$ cat config.mk
export PLATFORM = ihp-sg13g2
export DESIGN_NAME = entry_table_ctrl
export DESIGN_NICKNAME = d
export VERILOG_FILES = /design/src/rtl/entry_table_pkg.sv /design/src/rtl/lowest_free_enc.sv /design/src/rtl/entry_table_ctrl.sv
export SDC_FILE = /design/constraint.sdc
export NUM_CORES = 1
export LEC_CHECK = 0
export BUFFER_PORTS_ARGS = -buffer_cell sg13g2_buf_4
export CAP_MARGIN = 40
export CORE_MARGIN = 18
export CORE_UTILIZATION = 58
export DETAILED_ROUTE_END_ITERATION = 8
export PLACE_DENSITY = 0.95
export SKIP_LAST_GASP = 1
export SLEW_MARGIN = 20
export SYNTH_ARGS = -nofsm -noshare
export SYNTH_HDL_FRONTEND = slang
export SYNTH_SLANG_ARGS = --single-unit
$ cat constraint.sdc
create_clock -name clk -period 3.8 [get_ports clk]
set_input_delay 0.76 -clock clk [delete_from_list [all_inputs] [get_ports clk]]
set_output_delay 0.76 -clock clk [all_outputs]
set_load 0.1 [all_outputs]
$ cat src/rtl/entry_table_pkg.sv
// entry_table_pkg: shared sizes, read FSM states and one-hot decode for the entry table controller
package entry_table_pkg;
  localparam int NUM_ENTRIES = 32;
  localparam int IDX_W = 5;
  localparam int A_W = 5;
  localparam int B_W = 16;
  typedef enum logic [1:0] {IDLE, DRIVE, RESP} rd_state_t;
  function automatic logic [NUM_ENTRIES-1:0] onehot(input logic [IDX_W-1:0] i);
    return {{(NUM_ENTRIES-1){1'b0}}, 1'b1} << i;
  endfunction
endpackage

$ cat src/rtl/lowest_free_enc.sv
// lowest_free_enc: index of the lowest clear bit in the valid vector plus an any-free flag
module lowest_free_enc
  import entry_table_pkg::*;
(
  input  logic [NUM_ENTRIES-1:0] valid,
  output logic [IDX_W-1:0]       idx,
  output logic                   any_free
);
  always_comb begin
    idx = '0;
    for (int i = NUM_ENTRIES - 1; i >= 0; i--)
      if (!valid[i]) idx = IDX_W'(i);
  end
  assign any_free = ~&valid;
endmodule

$ cat src/rtl/entry_table_ctrl.sv
// entry_table_ctrl: allocation, write-enable and read-handshake control for the wired-OR entry table
module entry_table_ctrl
  import entry_table_pkg::*;
(
  input  logic                   clk,
  input  logic                   reset,
  input  logic                   alloc_req,
  input  logic [B_W-1:0]         alloc_b,
  output logic                   alloc_gnt,
  output logic [IDX_W-1:0]       alloc_idx,
  input  logic                   free_req,
  input  logic [IDX_W-1:0]       free_idx,
  input  logic                   upd_req,
  input  logic [IDX_W-1:0]       upd_idx,
  input  logic [A_W-1:0]         upd_a,
  input  logic                   rd_req,
  input  logic [IDX_W-1:0]       rd_idx,
  output logic                   rd_rdy,
  output logic                   rd_valid,
  output logic                   rd_hit,
  output logic [A_W-1:0]         rd_a,
  output logic [B_W-1:0]         rd_b,
  output logic [A_W-1:0]         value_a,
  output logic [B_W-1:0]         value_b,
  output logic [NUM_ENTRIES-1:0] a_in_en,
  output logic [NUM_ENTRIES-1:0] b_in_en,
  output logic [NUM_ENTRIES-1:0] a_out_en,
  output logic [NUM_ENTRIES-1:0] b_out_en,
  input  logic [A_W-1:0]         a_bus,
  input  logic [B_W-1:0]         b_bus,
  output logic [IDX_W:0]         free_count,
  output logic                   full,
  output logic                   err_free
);
  localparam logic [IDX_W:0] CNT_MAX = (IDX_W+1)'(NUM_ENTRIES);
  logic [NUM_ENTRIES-1:0] valid;
  logic [IDX_W-1:0] low_idx, ridx;
  logic any_free, free_ok, upd_ok, rd_acc;
  rd_state_t state, state_n;
  lowest_free_enc u_enc (.valid(valid), .idx(low_idx), .any_free(any_free));
  assign full = !any_free;
  assign alloc_gnt = alloc_req && !full;
  assign alloc_idx = low_idx;
  assign free_ok = free_req && valid[free_idx];
  assign upd_ok = upd_req && valid[upd_idx];
  // a read must not sample an entry whose table write is still in flight
  assign rd_rdy = (state == IDLE) && !(|a_in_en) && !(|b_in_en);
  assign rd_acc = rd_req && rd_rdy;
  assign b_out_en = a_out_en;
  always_comb begin
    state_n = (state == IDLE) ? (rd_acc ? DRIVE : IDLE) : (state == DRIVE) ? RESP : IDLE;
    rd_valid = state == RESP;
    a_out_en = (state == DRIVE && valid[ridx]) ? onehot(ridx) : '0;
  end
  always_ff @(posedge clk) begin
    if (reset) state <= IDLE;
    else state <= state_n;
  end
  always_ff @(posedge clk) begin
    if (reset) begin
      valid <= '0;
      free_count <= CNT_MAX;
      a_in_en <= '0;
      b_in_en <= '0;
      value_a <= '0;
      value_b <= '0;
      err_free <= 1'b0;
      ridx <= '0;
      rd_hit <= 1'b0;
      rd_a <= '0;
      rd_b <= '0;
    end else begin
      valid <= (valid & ~(free_ok ? onehot(free_idx) : '0)) | (alloc_gnt ? onehot(low_idx) : '0);
      free_count <= (free_ok && !alloc_gnt && free_count != CNT_MAX) ? free_count + 1'b1 :
                    (alloc_gnt && !free_ok && free_count != '0) ? free_count - 1'b1 : free_count;
      b_in_en <= alloc_gnt ? onehot(low_idx) : '0;
      if (alloc_gnt) value_b <= alloc_b;
      a_in_en <= upd_ok ? onehot(upd_idx) : '0;
      if (upd_ok) value_a <= upd_a;
      err_free <= free_req && !valid[free_idx];
      if (rd_acc) ridx <= rd_idx;
      // capture uses the pre-edge valid bit, so a concurrent free does not affect this read
      if (state == DRIVE) begin
        rd_hit <= valid[ridx];
        rd_a <= valid[ridx] ? a_bus : '0;
        rd_b <= valid[ridx] ? b_bus : '0;
      end
    end
  end
endmodule

# Word level (Yosys, flattened, before mapping)
# Index checks and enable logic that the tools add are counted.
# word_totals
ff_bits,153
# op_classes
n_addsub,2
order_cmp,3
eq_ne,3
shift,4
muxes,48
bitwise,4
reduce_logical,25
# ops
cell,count
5-bit two-way mux,33
1-bit by 5-bit left shift with 32-bit output (first input constant),4
32-bit two-way mux,3
32-bit OR reduction,2
32-bit bitwise AND,1
32-bit inverter,1
32-bit OR,1
32-bit AND reduction,1
5-bit by 6-bit < comparator with 1-bit output (second input constant),3
16-bit two-way mux,1
1-bit binary-select mux with 5-bit select,3
1-bit logical AND,12
6-bit two-way mux,2
6-bit by 1-bit adder with 6-bit output (second input constant),1
1-bit zero test,6
6-bit != test (second input constant),1
6-bit nonzero test,1
6-bit by 1-bit subtractor with 6-bit output (second input constant),1
1-bit two-way mux,4
2-bit two-way mux,2
2-bit by 1-bit equality test with 1-bit output (second input constant),1
2-bit equality test (second input constant),1
2-bit zero test,1
2-bit nonzero test,1
2 further kinds,2

# Logic depth before layout (Yosys ltp)
# Gate-level depths: netlist of run 1.
# depth
word_depth,35
ltp_mapped,12
ltp_nobuf,9

# By module
# Synthesis of run 1 repeated with hierarchy kept, for this count alone.
# hier_totals
hier_cells,847
area_unflattened_um2,14810.9
# by_module_without_submodules
mod,instances,cells_per_inst,area_per_inst_um2,seq_area_each_um2
entry_table_ctrl,1,774,14137.8,7495.3
lowest_free_enc,1,73,673.1,0.0

# Least setup slack after synthesis of run 1
# OpenSTA, ideal clock, no wires.
# synth_path
path_type,reg2reg
start,reg a_in_en[2]
end,reg ridx[4]
t_arrival_ns,2.996
required_ns,3.676
slack_ns,0.680
path_stages_with_launch,8
synth_period_minus_slack_ns,3.120
cell_sequence,dfrbpq_1 -> nor4_1 -> and4_1 -> nand3_1 -> nor4_1 -> nand2_1 -> mux2_1 -> nor2b_1
# synth_between
elab_chain_len,5
# synth_lines
element,line_no,source
from (decl),entry_table_ctrl.sv:25,"output logic [NUM_ENTRIES-1:0] a_in_en,"
from (signal assigned),entry_table_ctrl.sv:78,a_in_en <= upd_ok ? onehot(upd_idx) : '0;
32-bit OR reduction,entry_table_ctrl.sv:47,assign rd_rdy = (state == IDLE) && !(|a_in_en) && !(|b_in_en);
1-bit zero test,entry_table_ctrl.sv:47,
1-bit logical AND (2 in series),entry_table_ctrl.sv:47,
named net rd_rdy,entry_table_ctrl.sv:18,"output logic rd_rdy,"
1-bit logical AND,entry_table_ctrl.sv:48,assign rd_acc = rd_req && rd_rdy;
to (signal assigned),entry_table_ctrl.sv:81,if (rd_acc) ridx <= rd_idx;
to (decl),entry_table_ctrl.sv:37,"logic [IDX_W-1:0] low_idx, ridx;"
# The timed path passes the listed nets, and every way through them passes these cells.
# A chain may end at the register's enable or synchronous reset.

# Worst setup path after layout of run 1
# layout_path
start,reg ridx[1]
end,out b_out_en[0]
# layout_between
elab_chain_len,4
word_cells_on_any_way,5
cone_classes,shift (1); mux (3); reduce/logical (1)
# layout_lines
element,line_no,source
1-bit binary-select mux with 5-bit select,entry_table_ctrl.sv:53,a_out_en = (state == DRIVE && valid[ridx]) ? onehot(ridx) : '0;
1-bit two-way mux (implied by the code),entry_table_ctrl.sv:53,
1-bit logical AND,entry_table_ctrl.sv:53,
32-bit two-way mux (*),entry_table_ctrl.sv:53,
to (decl),entry_table_ctrl.sv:28,"output logic [NUM_ENTRIES-1:0] b_out_en,"
# Mark *: on every way between the ends. The rest lies on a longest branch, timed or not. The select of a mux whose other input is x is not followed.

==> flow_results.org, run 1 <==
** Cells and area
- Number of nets at the end of the flow :: around 1300
- The library cells used most frequently in the layout, excluding fill and tap cells, are sg13g2_buf_4 (249), sg13g2_dfrbpq_1 (153), sg13g2_tiehi (153), sg13g2_nor2_1 (121), sg13g2_o21ai_1 (73).
- Antenna diode count :: 0
- In the final layout, the share of cells above drive strength 1 is approximately a quarter.
- Relative to the synthesized area, the layout overhead comes to 37.5%.
- Cells fill between 80% and 90% of the core in the end.
- Most common cell after layout, fill and taps aside :: sg13g2_buf_4

** Die
- The flow inserted 0 tap cells.
- Number of placement rows :: 41
- DIE WIDTH :: ~200 um
- The die covers roughly 0.038 mm^2.
- Effective utilization at floorplan :: roughly three fifths
- The die is ~190 um tall.
- Number of ports placed on the die boundary :: 250
- The core region is between 0.02 and 0.025 mm^2.

** Status
- Result of the run :: complete, but fails checks
- The checks that failed: fanout limit.

** Place
- At the end of routability-driven placement, the weighted congestion stood at a little over 0.5.
- Number of port buffers :: 249
- OpenSTA, run right after detailed placement, puts the worst setup slack at approximately 1.1 ns.
- Once detailed placement completed, the half-perimeter wirelength came to around 29000 um.

** CTS
- H-tree lvl count :: 5
- In this run the deepest clock path goes through 3 buffers.
- In this run the post-CTS setup repair buffer count came out at 0.
- TritonCTS built the clock tree.
- Clk slew on worst S/H paths :: 0.03 ns
- Num CTS Buffers :: 49
- Post-cts repair resize count :: 0
- Quantity of hold-fixing buffers added after cts :: 0
- Clk Latency, worst-skew pair :: between 0.3 and 0.4 ns
- The root buffer cell chosen for the clock tree is sg13g2_buf_8.
- CTS saw 153 sinks.

** Critical path
- Combined buffer and inverter count along the critical path :: 2
- On the critical path the largest part of the delay comes from simple AND/OR/NAND/NOR gates.
- The worst register-to-register path ends at valid[23].
- WS Path Type :: flip-flop to primary output
- The largest single stage delay on the critical path is about 0.35 ns.
- FF-to-FF Start :: valid[2]
- Cells on worst reg2reg path :: 9
- In this run the worst path has a maximum fanout of 8.
- STA classifies the critical path startpoint as a flip-flop.
- At the worst endpoint, the arrival time is approximately 2.5 ns.
- Data on the critical path is required at its endpoint by 3.04 ns.
- Element type at the critical path end :: primary output
- Chain of cells forming the critical path :: buf_1 -> mux4_1 -> mux4_1 -> mux2_1 -> nand2_1 -> nor2_1 -> nand2_1 -> nor2_1 -> buf_4
- Slowest CP cell :: sg13g2_buf_1
- Across all register-to-register paths, the minimum setup slack is between 1.5 and 2 ns.

** Detailed routing
- The detailed router placed roughly 8000 vias in this run.
- Length of the first detailed-routing pass in iterations :: 5
- Dividing the detail-routed wire length by the instance count gives approximately 35 um.
- WL final :: roughly 43000 um
- Post-DR vias/cell :: about 6.5
- Residual DRC :: 0
- Remaining antenna violation count :: 0
- The detailed router finished its first iteration with approximately 870 violations.

** Global route
- The number of antenna violations at the first check in global routing is 0.
- Pin count of the biggest net entering global routing :: 17
- The total overflow left after global routing is 0.
- In the global route stage, overall resource usage came out at 14.9%.
- First-pass GRT wire length :: 62100 um
- The number of global-route vias before repair is approximately 7600.

** Run
- Across the run, the number of max-cap violations was 0.

** Logic synthesis
- Part of the Yosys area used for sequential elements :: roughly half
- In this run, distinct cell masters in the synthesized netlist total 37.
- The mapped netlist covers 0.0145 mm^2.
- After synthesis, the largest area contributor takes up approximately 52% of total cell area.
- Biggest area contributors in the synthesized netlist :: sg13g2_dfrbpq_1 (52%), sg13g2_nor2_1 (6.0%), sg13g2_mux4_1 (6.0%), sg13g2_o21ai_1 (4.6%), sg13g2_buf_1 (3.9%)
- Top cell type by total area after synthesis :: sg13g2_dfrbpq_1
- Counting every instance in the synthesized netlist gives between 800 and 900.
- YS warnings :: 1
- FF+latch count, synth :: 153
- Mean cell area of the mapped netlist :: between 15 and 20 um^2

** Timing
- Clock skew on the completed layout was measured at 0.0100 ns.
- At the pin with the least slew margin, the transition time is ~0.52 ns.
- Measured against its own limit, the worst slew margin works out to 79.2%.
- Number of max-slew violations in the final report :: 0
- Worst hold margin :: around 0.30 ns
- Final critical delay including setup and external delays :: about 3.3 ns
- Static timing analysis puts the maximum clock frequency at between 300 and 400 MHz.
- After routing, the total negative slack on setup checks comes to 0 ns.
- Setup repair after global routing left no endpoint under its margin.
- Setup Viol. Count Final :: 0
- PnR worst setup slack :: between 0.5 and 0.6 ns
- Max-fanout violation count :: 1
- After layout, the worst path uses between 80% and 90% of the clock period.
- The final-report hold violation count is 0.

** Worst hold path
- Hold endpoint :: value_b[6]
- The worst hold path was traced through 2 stages.
- In this run the worst hold path is classified as flip-flop to flip-flop.
- The worst hold path begins at value_b[6].

** Power and ir drop
- Design Power :: roughly 0.0045 W
- The worst-case IR drop observed on VDD is around 3.2 mV.
- P_leak :: 483 nW
- Power per Cell Area :: ~230 mW/mm^2
-- worst max path at each step --
stage | startpoint | cells past startpoint | slack, ns | to
after floorplan | a_in_en[2] | 7 | 0.68 | ridx[4]
after global placement | ridx[1] | 9 | 1.16 | b_out_en[21]
after detailed placement | ridx[1] | 9 | 1.07 | a_out_en[21]
after CTS | ridx[1] | 9 | 0.57 | b_out_en[0]
after global routing | ridx[1] | 9 | 0.45 | a_out_en[21]
final | ridx[1] | 9 | 0.53 | b_out_en[0]
-- cells by family after synthesis --
family	share of synthesized area (%)
xor gates and xnor gates	0.399
AOI/OAI and AO/OA	8.39
DFF	51.6
buffers and inverters	8.75
and+or+nand+nor	21.1
muxes	9.77
other	0.0499
-- state kept, by name, summed over array words and instances (netlist names) --
register,count
a_in_en,32
b_in_en,32
err_free,1
free_count,6
rd_a,5
rd_b,16
rd_hit,1
ridx,5
state,2
valid,32
value_a,5
value_b,16
-- per-stage QoR --
stage | cell area, um^2 | cells
2_1_floorplan | 15600 | 1007
3_3_place_gp | 18400 | 1173
3_5_place_dp | 18400 | 1173
4_1_cts | 20000 | 1229
5_1_grt | 20000 | 1229
6_report | 20000 | 1229
-- routing by layer --
| layer | track usage, % | vias up | share of wire (%) | routed length, um |
|---|---|---|---|---|
| Metal1 | - | 3579 | - | - |
| Metal2 | 39.5 | 3831 | 51 | 21800 |
| Metal3 | 20.0 | 542 | 39 | 17000 |
| Metal4 | 2.28 | 15 | 9.7 | 4160 |
| Metal5 | 0.0377 | - | 0.32 | 137 |
-- final cells by class --
type                       count  area, um^2
fill                         793        4480
multi-input combinational    545        5760
clock buffer                  49        1500
tie                          153        1110
clock inverter                 7        38.1
inverter                      39         218
sequential                   153        7500
timing repair buffer         283        3860
-- where the power goes --
part / internal (W) / switching (W)
clock: 0.00125 / 0.000592
sequential: 0.00223 / 0.0000289
combinational: 0.000155 / 0.000268
total: 0.00364 / 0.000889
-- synth_stat cells --
master,n
sg13g2_dfrbpq_1,153
sg13g2_nor2_1,121
sg13g2_buf_1,78
sg13g2_o21ai_1,73
sg13g2_nand2_1,71
sg13g2_nor2b_1,47
sg13g2_inv_1,38
sg13g2_a21oi_1,31
sg13g2_mux2_1,30
sg13g2_buf_2,26
sg13g2_nand2b_1,24
sg13g2_a22oi_1,23
sg13g2_mux4_1,23
sg13g2_nor4_1,19
sg13g2_nand3_1,18
sg13g2_nand4_1,12
sg13g2_and2_1,10
sg13g2_nor3_1,9
sg13g2_buf_8,7
sg13g2_or2_1,7
sg13g2_buf_4,6
sg13g2_nand3b_1,5
sg13g2_and4_1,4
sg13g2_nor3_2,3
sg13g2_and3_1,2
sg13g2_nand2_2,2
sg13g2_xnor2_1,2
sg13g2_xor2_1,2
sg13g2_a21o_1,1
sg13g2_a221oi_1,1
sg13g2_and3_2,1
sg13g2_inv_4,1
sg13g2_nor2_2,1
sg13g2_nor4_2,1
sg13g2_or3_1,1
sg13g2_or4_1,1
sg13g2_tiehi,1
-- worst min-delay path, stage by stage, from the launching register on --
cell and delay [ns]:
sg13g2_dfrbpq_1 0.17, sg13g2_nand2_1 0.03, sg13g2_a21oi_1 0.05
(Power assumes the default switching activity.)
==> inputs of run 2 (changes only) <==
--- a/config.mk
+++ b/config.mk
@@ -8,9 +8,9 @@
 export BUFFER_PORTS_ARGS = -buffer_cell sg13g2_buf_4
 export CAP_MARGIN = 40
 export CORE_MARGIN = 18
-export CORE_UTILIZATION = 58
+export CORE_UTILIZATION = 35
 export DETAILED_ROUTE_END_ITERATION = 8
-export PLACE_DENSITY = 0.95
+export PLACE_DENSITY = 0.67
 export SKIP_LAST_GASP = 1
 export SLEW_MARGIN = 20
 export SYNTH_ARGS = -nofsm -noshare
==> run 2 against run 1 <==
Compared with the run above: combinational power down 3%; first-iteration DRC count down 51%; non-clock buffer count up 1; sequential power about the same; die area up 52%; clock skew up 0.0022 ns; design area about the same; global-route usage down 6.2 points; final cell count about the same; the run still ends with fanout limit unresolved; utilization down 33 points.
==> flow_results.org, run 2 (synthesized netlist as in run 1, its figures left out) <==
** Detailed routing
- Sum of Metal4 wire segment lengths after detailed routing :: around 1700 um
- In this run the remaining antenna-violating nets after routing total 0.
- Using the TritonRoute via totals, the vias-per-cell ratio works out to ~5.7.
- After detailed routing, the average wire length per cell comes to ~31 um.
- In this run the top signal layer used is Metal5.
- Residual DRC :: 0
- The routed design uses 16800 um of Metal3 wire.
- For this block, wires on Metal2 add up to roughly 19000 um.
- The pre-antenna-repair detailed-routing pass consisted of 5 iterations.
- In this run, the number of DRC markers left after iteration 0 of detailed routing was 421.
- WL final :: around 38000 um
- Routed via count :: approximately 7000

** Die
- The total area inside the core boundary comes to 0.0408 mm^2.
- Total die area :: between 0.05 and 0.06 mm^2
- Effective utilization at floorplan :: a little over a third
- During tapcell insertion the tool placed 0 well taps.
- Number of ports placed on the die boundary :: between 200 and 300
- Number of placement rows :: 53
- The die is around 240 um wide.
- Die Y :: 240 um

** Timing
- The number of pins exceeding their max-slew limit in the final report came to 0.
- Across the routed clock network, the largest skew measured is 0.0122 ns.
- Final critical delay including setup and external delays :: about 3.2 ns
- In the post-route analysis, the smallest setup slack over all paths is around 0.64 ns.
- Maximum frequency from static timing analysis :: 317 MHz
- Setup Viol. Count Final :: 0
- Of the available clock period, the critical path in the final layout requires 83.1%.
- Endpoints failing hold :: 0
- Slew headroom :: 79.6%
- Setup total negative slack on the finished layout was measured at 0 ns.
- The number of max-fanout violations in the final report came to 1.
- Worst-Margin Slew :: between 0.5 and 0.6 ns
- RSZ-0062 raised after global routing :: no

** CTS
- Setup bufs post-CTS :: 0
- Post-cts repair resize count :: 0
- Clk slew on worst S/H paths :: ~0.03 ns
- TritonCTS built the clock tree.
- In this run, post-CTS hold repair placed 0 buffers.
- Maximum number of buffers from clock root to sink :: 3
- Clk Latency, worst-skew pair :: approximately 0.37 ns
- CTS built an H-tree with a depth of 5.
- Sink Count :: 153
- The number of clock buffers added by TritonCTS is between 40 and 50.
- The tree is rooted in a sg13g2_buf_8.

** Place
- Pre-CTS setup slack :: 1.06 ns
- Post-placement cell area :: approximately 0.018 mm^2
- Final GP Congestion :: ~0.58
- In this run the tool buffered the top-level ports with between 200 and 250 buffer cells.
- Detailed-placement wirelength estimate :: approximately 30000 um

** Global route
- The first global-routing pass estimated 56000 um of wire.
- Global routing used 8.68% of the available tracks.
- Entering global routing, the biggest net connects 17 pins.
- Number of antenna violations at the first check in global routing :: 0
- Total grt overflow :: 0
- The number of global-route vias before repair was a little over 7000.

** Cells and area
- In the final layout, the share of cells above drive strength 1 is 25.0%.
- Measured on the finished design, the core utilization comes to about half.
- Most frequent cells in the layout :: sg13g2_buf_4 (249), sg13g2_dfrbpq_1 (153), sg13g2_tiehi (153), sg13g2_nor2_1 (121), sg13g2_o21ai_1 (73)
- Leaving out fill and tap cells, the most frequent cell in the layout is sg13g2_buf_4.
- Largest registers :: a_in_en x32, b_in_en x32, valid x32
- Number of nets at the end of the flow :: approximately 1300
- The multi-input combinational cells in the finished layout cover a total of about 0.0058 mm^2.
- The repair_antennas step left the layout with diodes totalling 0.
- The filler cells instantiated in the layout total ~2300.
- Area of all sequential standard cells :: roughly 0.0075 mm^2
- The finished cells cover between 0.015 and 0.02 mm^2.
- Relative to the synthesized area, the layout overhead comes to 37.6%.

** Critical path
- STA puts the critical path data arrival time at between 2 and 2.5 ns.
- Kind of start point of the critical path :: flip-flop
- In this run the critical register-to-register path is launched from ridx[1].
- By startpoint and endpoint, the worst setup path is classified as flip-flop to primary output.
- Of all nets on the critical path, the largest fanout is 8.
- Slowest CP cell :: sg13g2_buf_1
- For the worst flop-to-flop path, the logic depth is 10.
- Crit path required time :: approximately 3.0 ns
- Chain of cells forming the critical path :: buf_1 -> mux4_1 -> mux4_1 -> mux2_1 -> nand2_1 -> nor2_1 -> nand3_1 -> nor2_1 -> buf_4
- The worst setup path is captured at a primary output.
- Delay of the slowest cell on the worst path :: between 0.3 and 0.4 ns
- Critical Path Source :: ridx[1]

** Power and ir drop
- Power per Cell Area :: about 220 mW/mm^2
- Of the total power, registers draw between 50% and 60%.
- Combinational fraction of design power :: under 10%
- Maximum resistive drop on vdd :: between 3 and 4 mV
- Internal power :: 0.00364 W
- The analysis attributes to cell leakage a power of ~1400 nW.
- Part of the total power dissipated in the clock network :: roughly 40%
- Switching part of the total power :: a little under a fifth
- Switching power :: between 0.0008 and 0.0009 W
- Summing internal, switching and leakage power gives 0.00448 W.

** Worst hold path
- Min-delay worst type :: flip-flop to flip-flop
- The startpoint identified for the worst hold timing path is value_b[6].
- Counting instances, the worst hold path has a depth of 2.

** Run
- The tool flagged a number of max-cap violations equal to 0.

** Status
- Violated checks :: fanout limit
- The run finished, with violations left.
run 2: cell types whose count changed in the layout (fill, tap and decap cells not counted):
cell,change
sg13g2_buf_1,+1
run 2: area by class of cell:
type                    count  area share (%)
flip-flops and latches    153            37.5
multi-input cells         545            28.8
repair buffers            284            19.3
clock buffers              49            7.52
tie cells                 153            5.55
inverters                  39            1.09
clock inverters             7           0.191
run 2: power by group through the flow:
stage,sequential [W],combinational (W),clock [W]
finish,0.00226,0.000411,0.00181
floorplan,0.00237,0.000200,0
global route,0.00226,0.000437,0.00191
global placement,0.00228,0.000407,0
CTS,0.00226,0.000411,0.00183
detailed placement,0.00228,0.000410,0
run 2: layer usage:
layer	track usage (%)	up-vias
Metal1	-	3579
Metal2	21.7	3217
Metal3	13.6	223
Metal4	0.334	6
Metal5	0	-
run 2: through the flow:
stage	hold slack (ns)	std cells
2_1_floorplan	0.269	1007
3_3_place_gp	0.291	1174
3_5_place_dp	0.297	1174
4_1_cts	0.305	1230
5_1_grt	0.313	1230
6_report	0.300	1230
run 2: worst max-delay path, delay by kind of cell, from the launching register on:
kind | cells | cell delay (ns)
simple gates | 4 | 0.70
flops | 1 | 0.25
buf+inv | 2 | 0.54
mux | 3 | 0.53
run 2: worst paths after layout:
path / end / slack, ns
worst min register to register: value_b[6] / 0.30
worst max register to register: rd_b[14] / 1.61
worst min-delay path: value_b[6] / 0.30
worst max-delay path: b_out_en[22] / 0.64
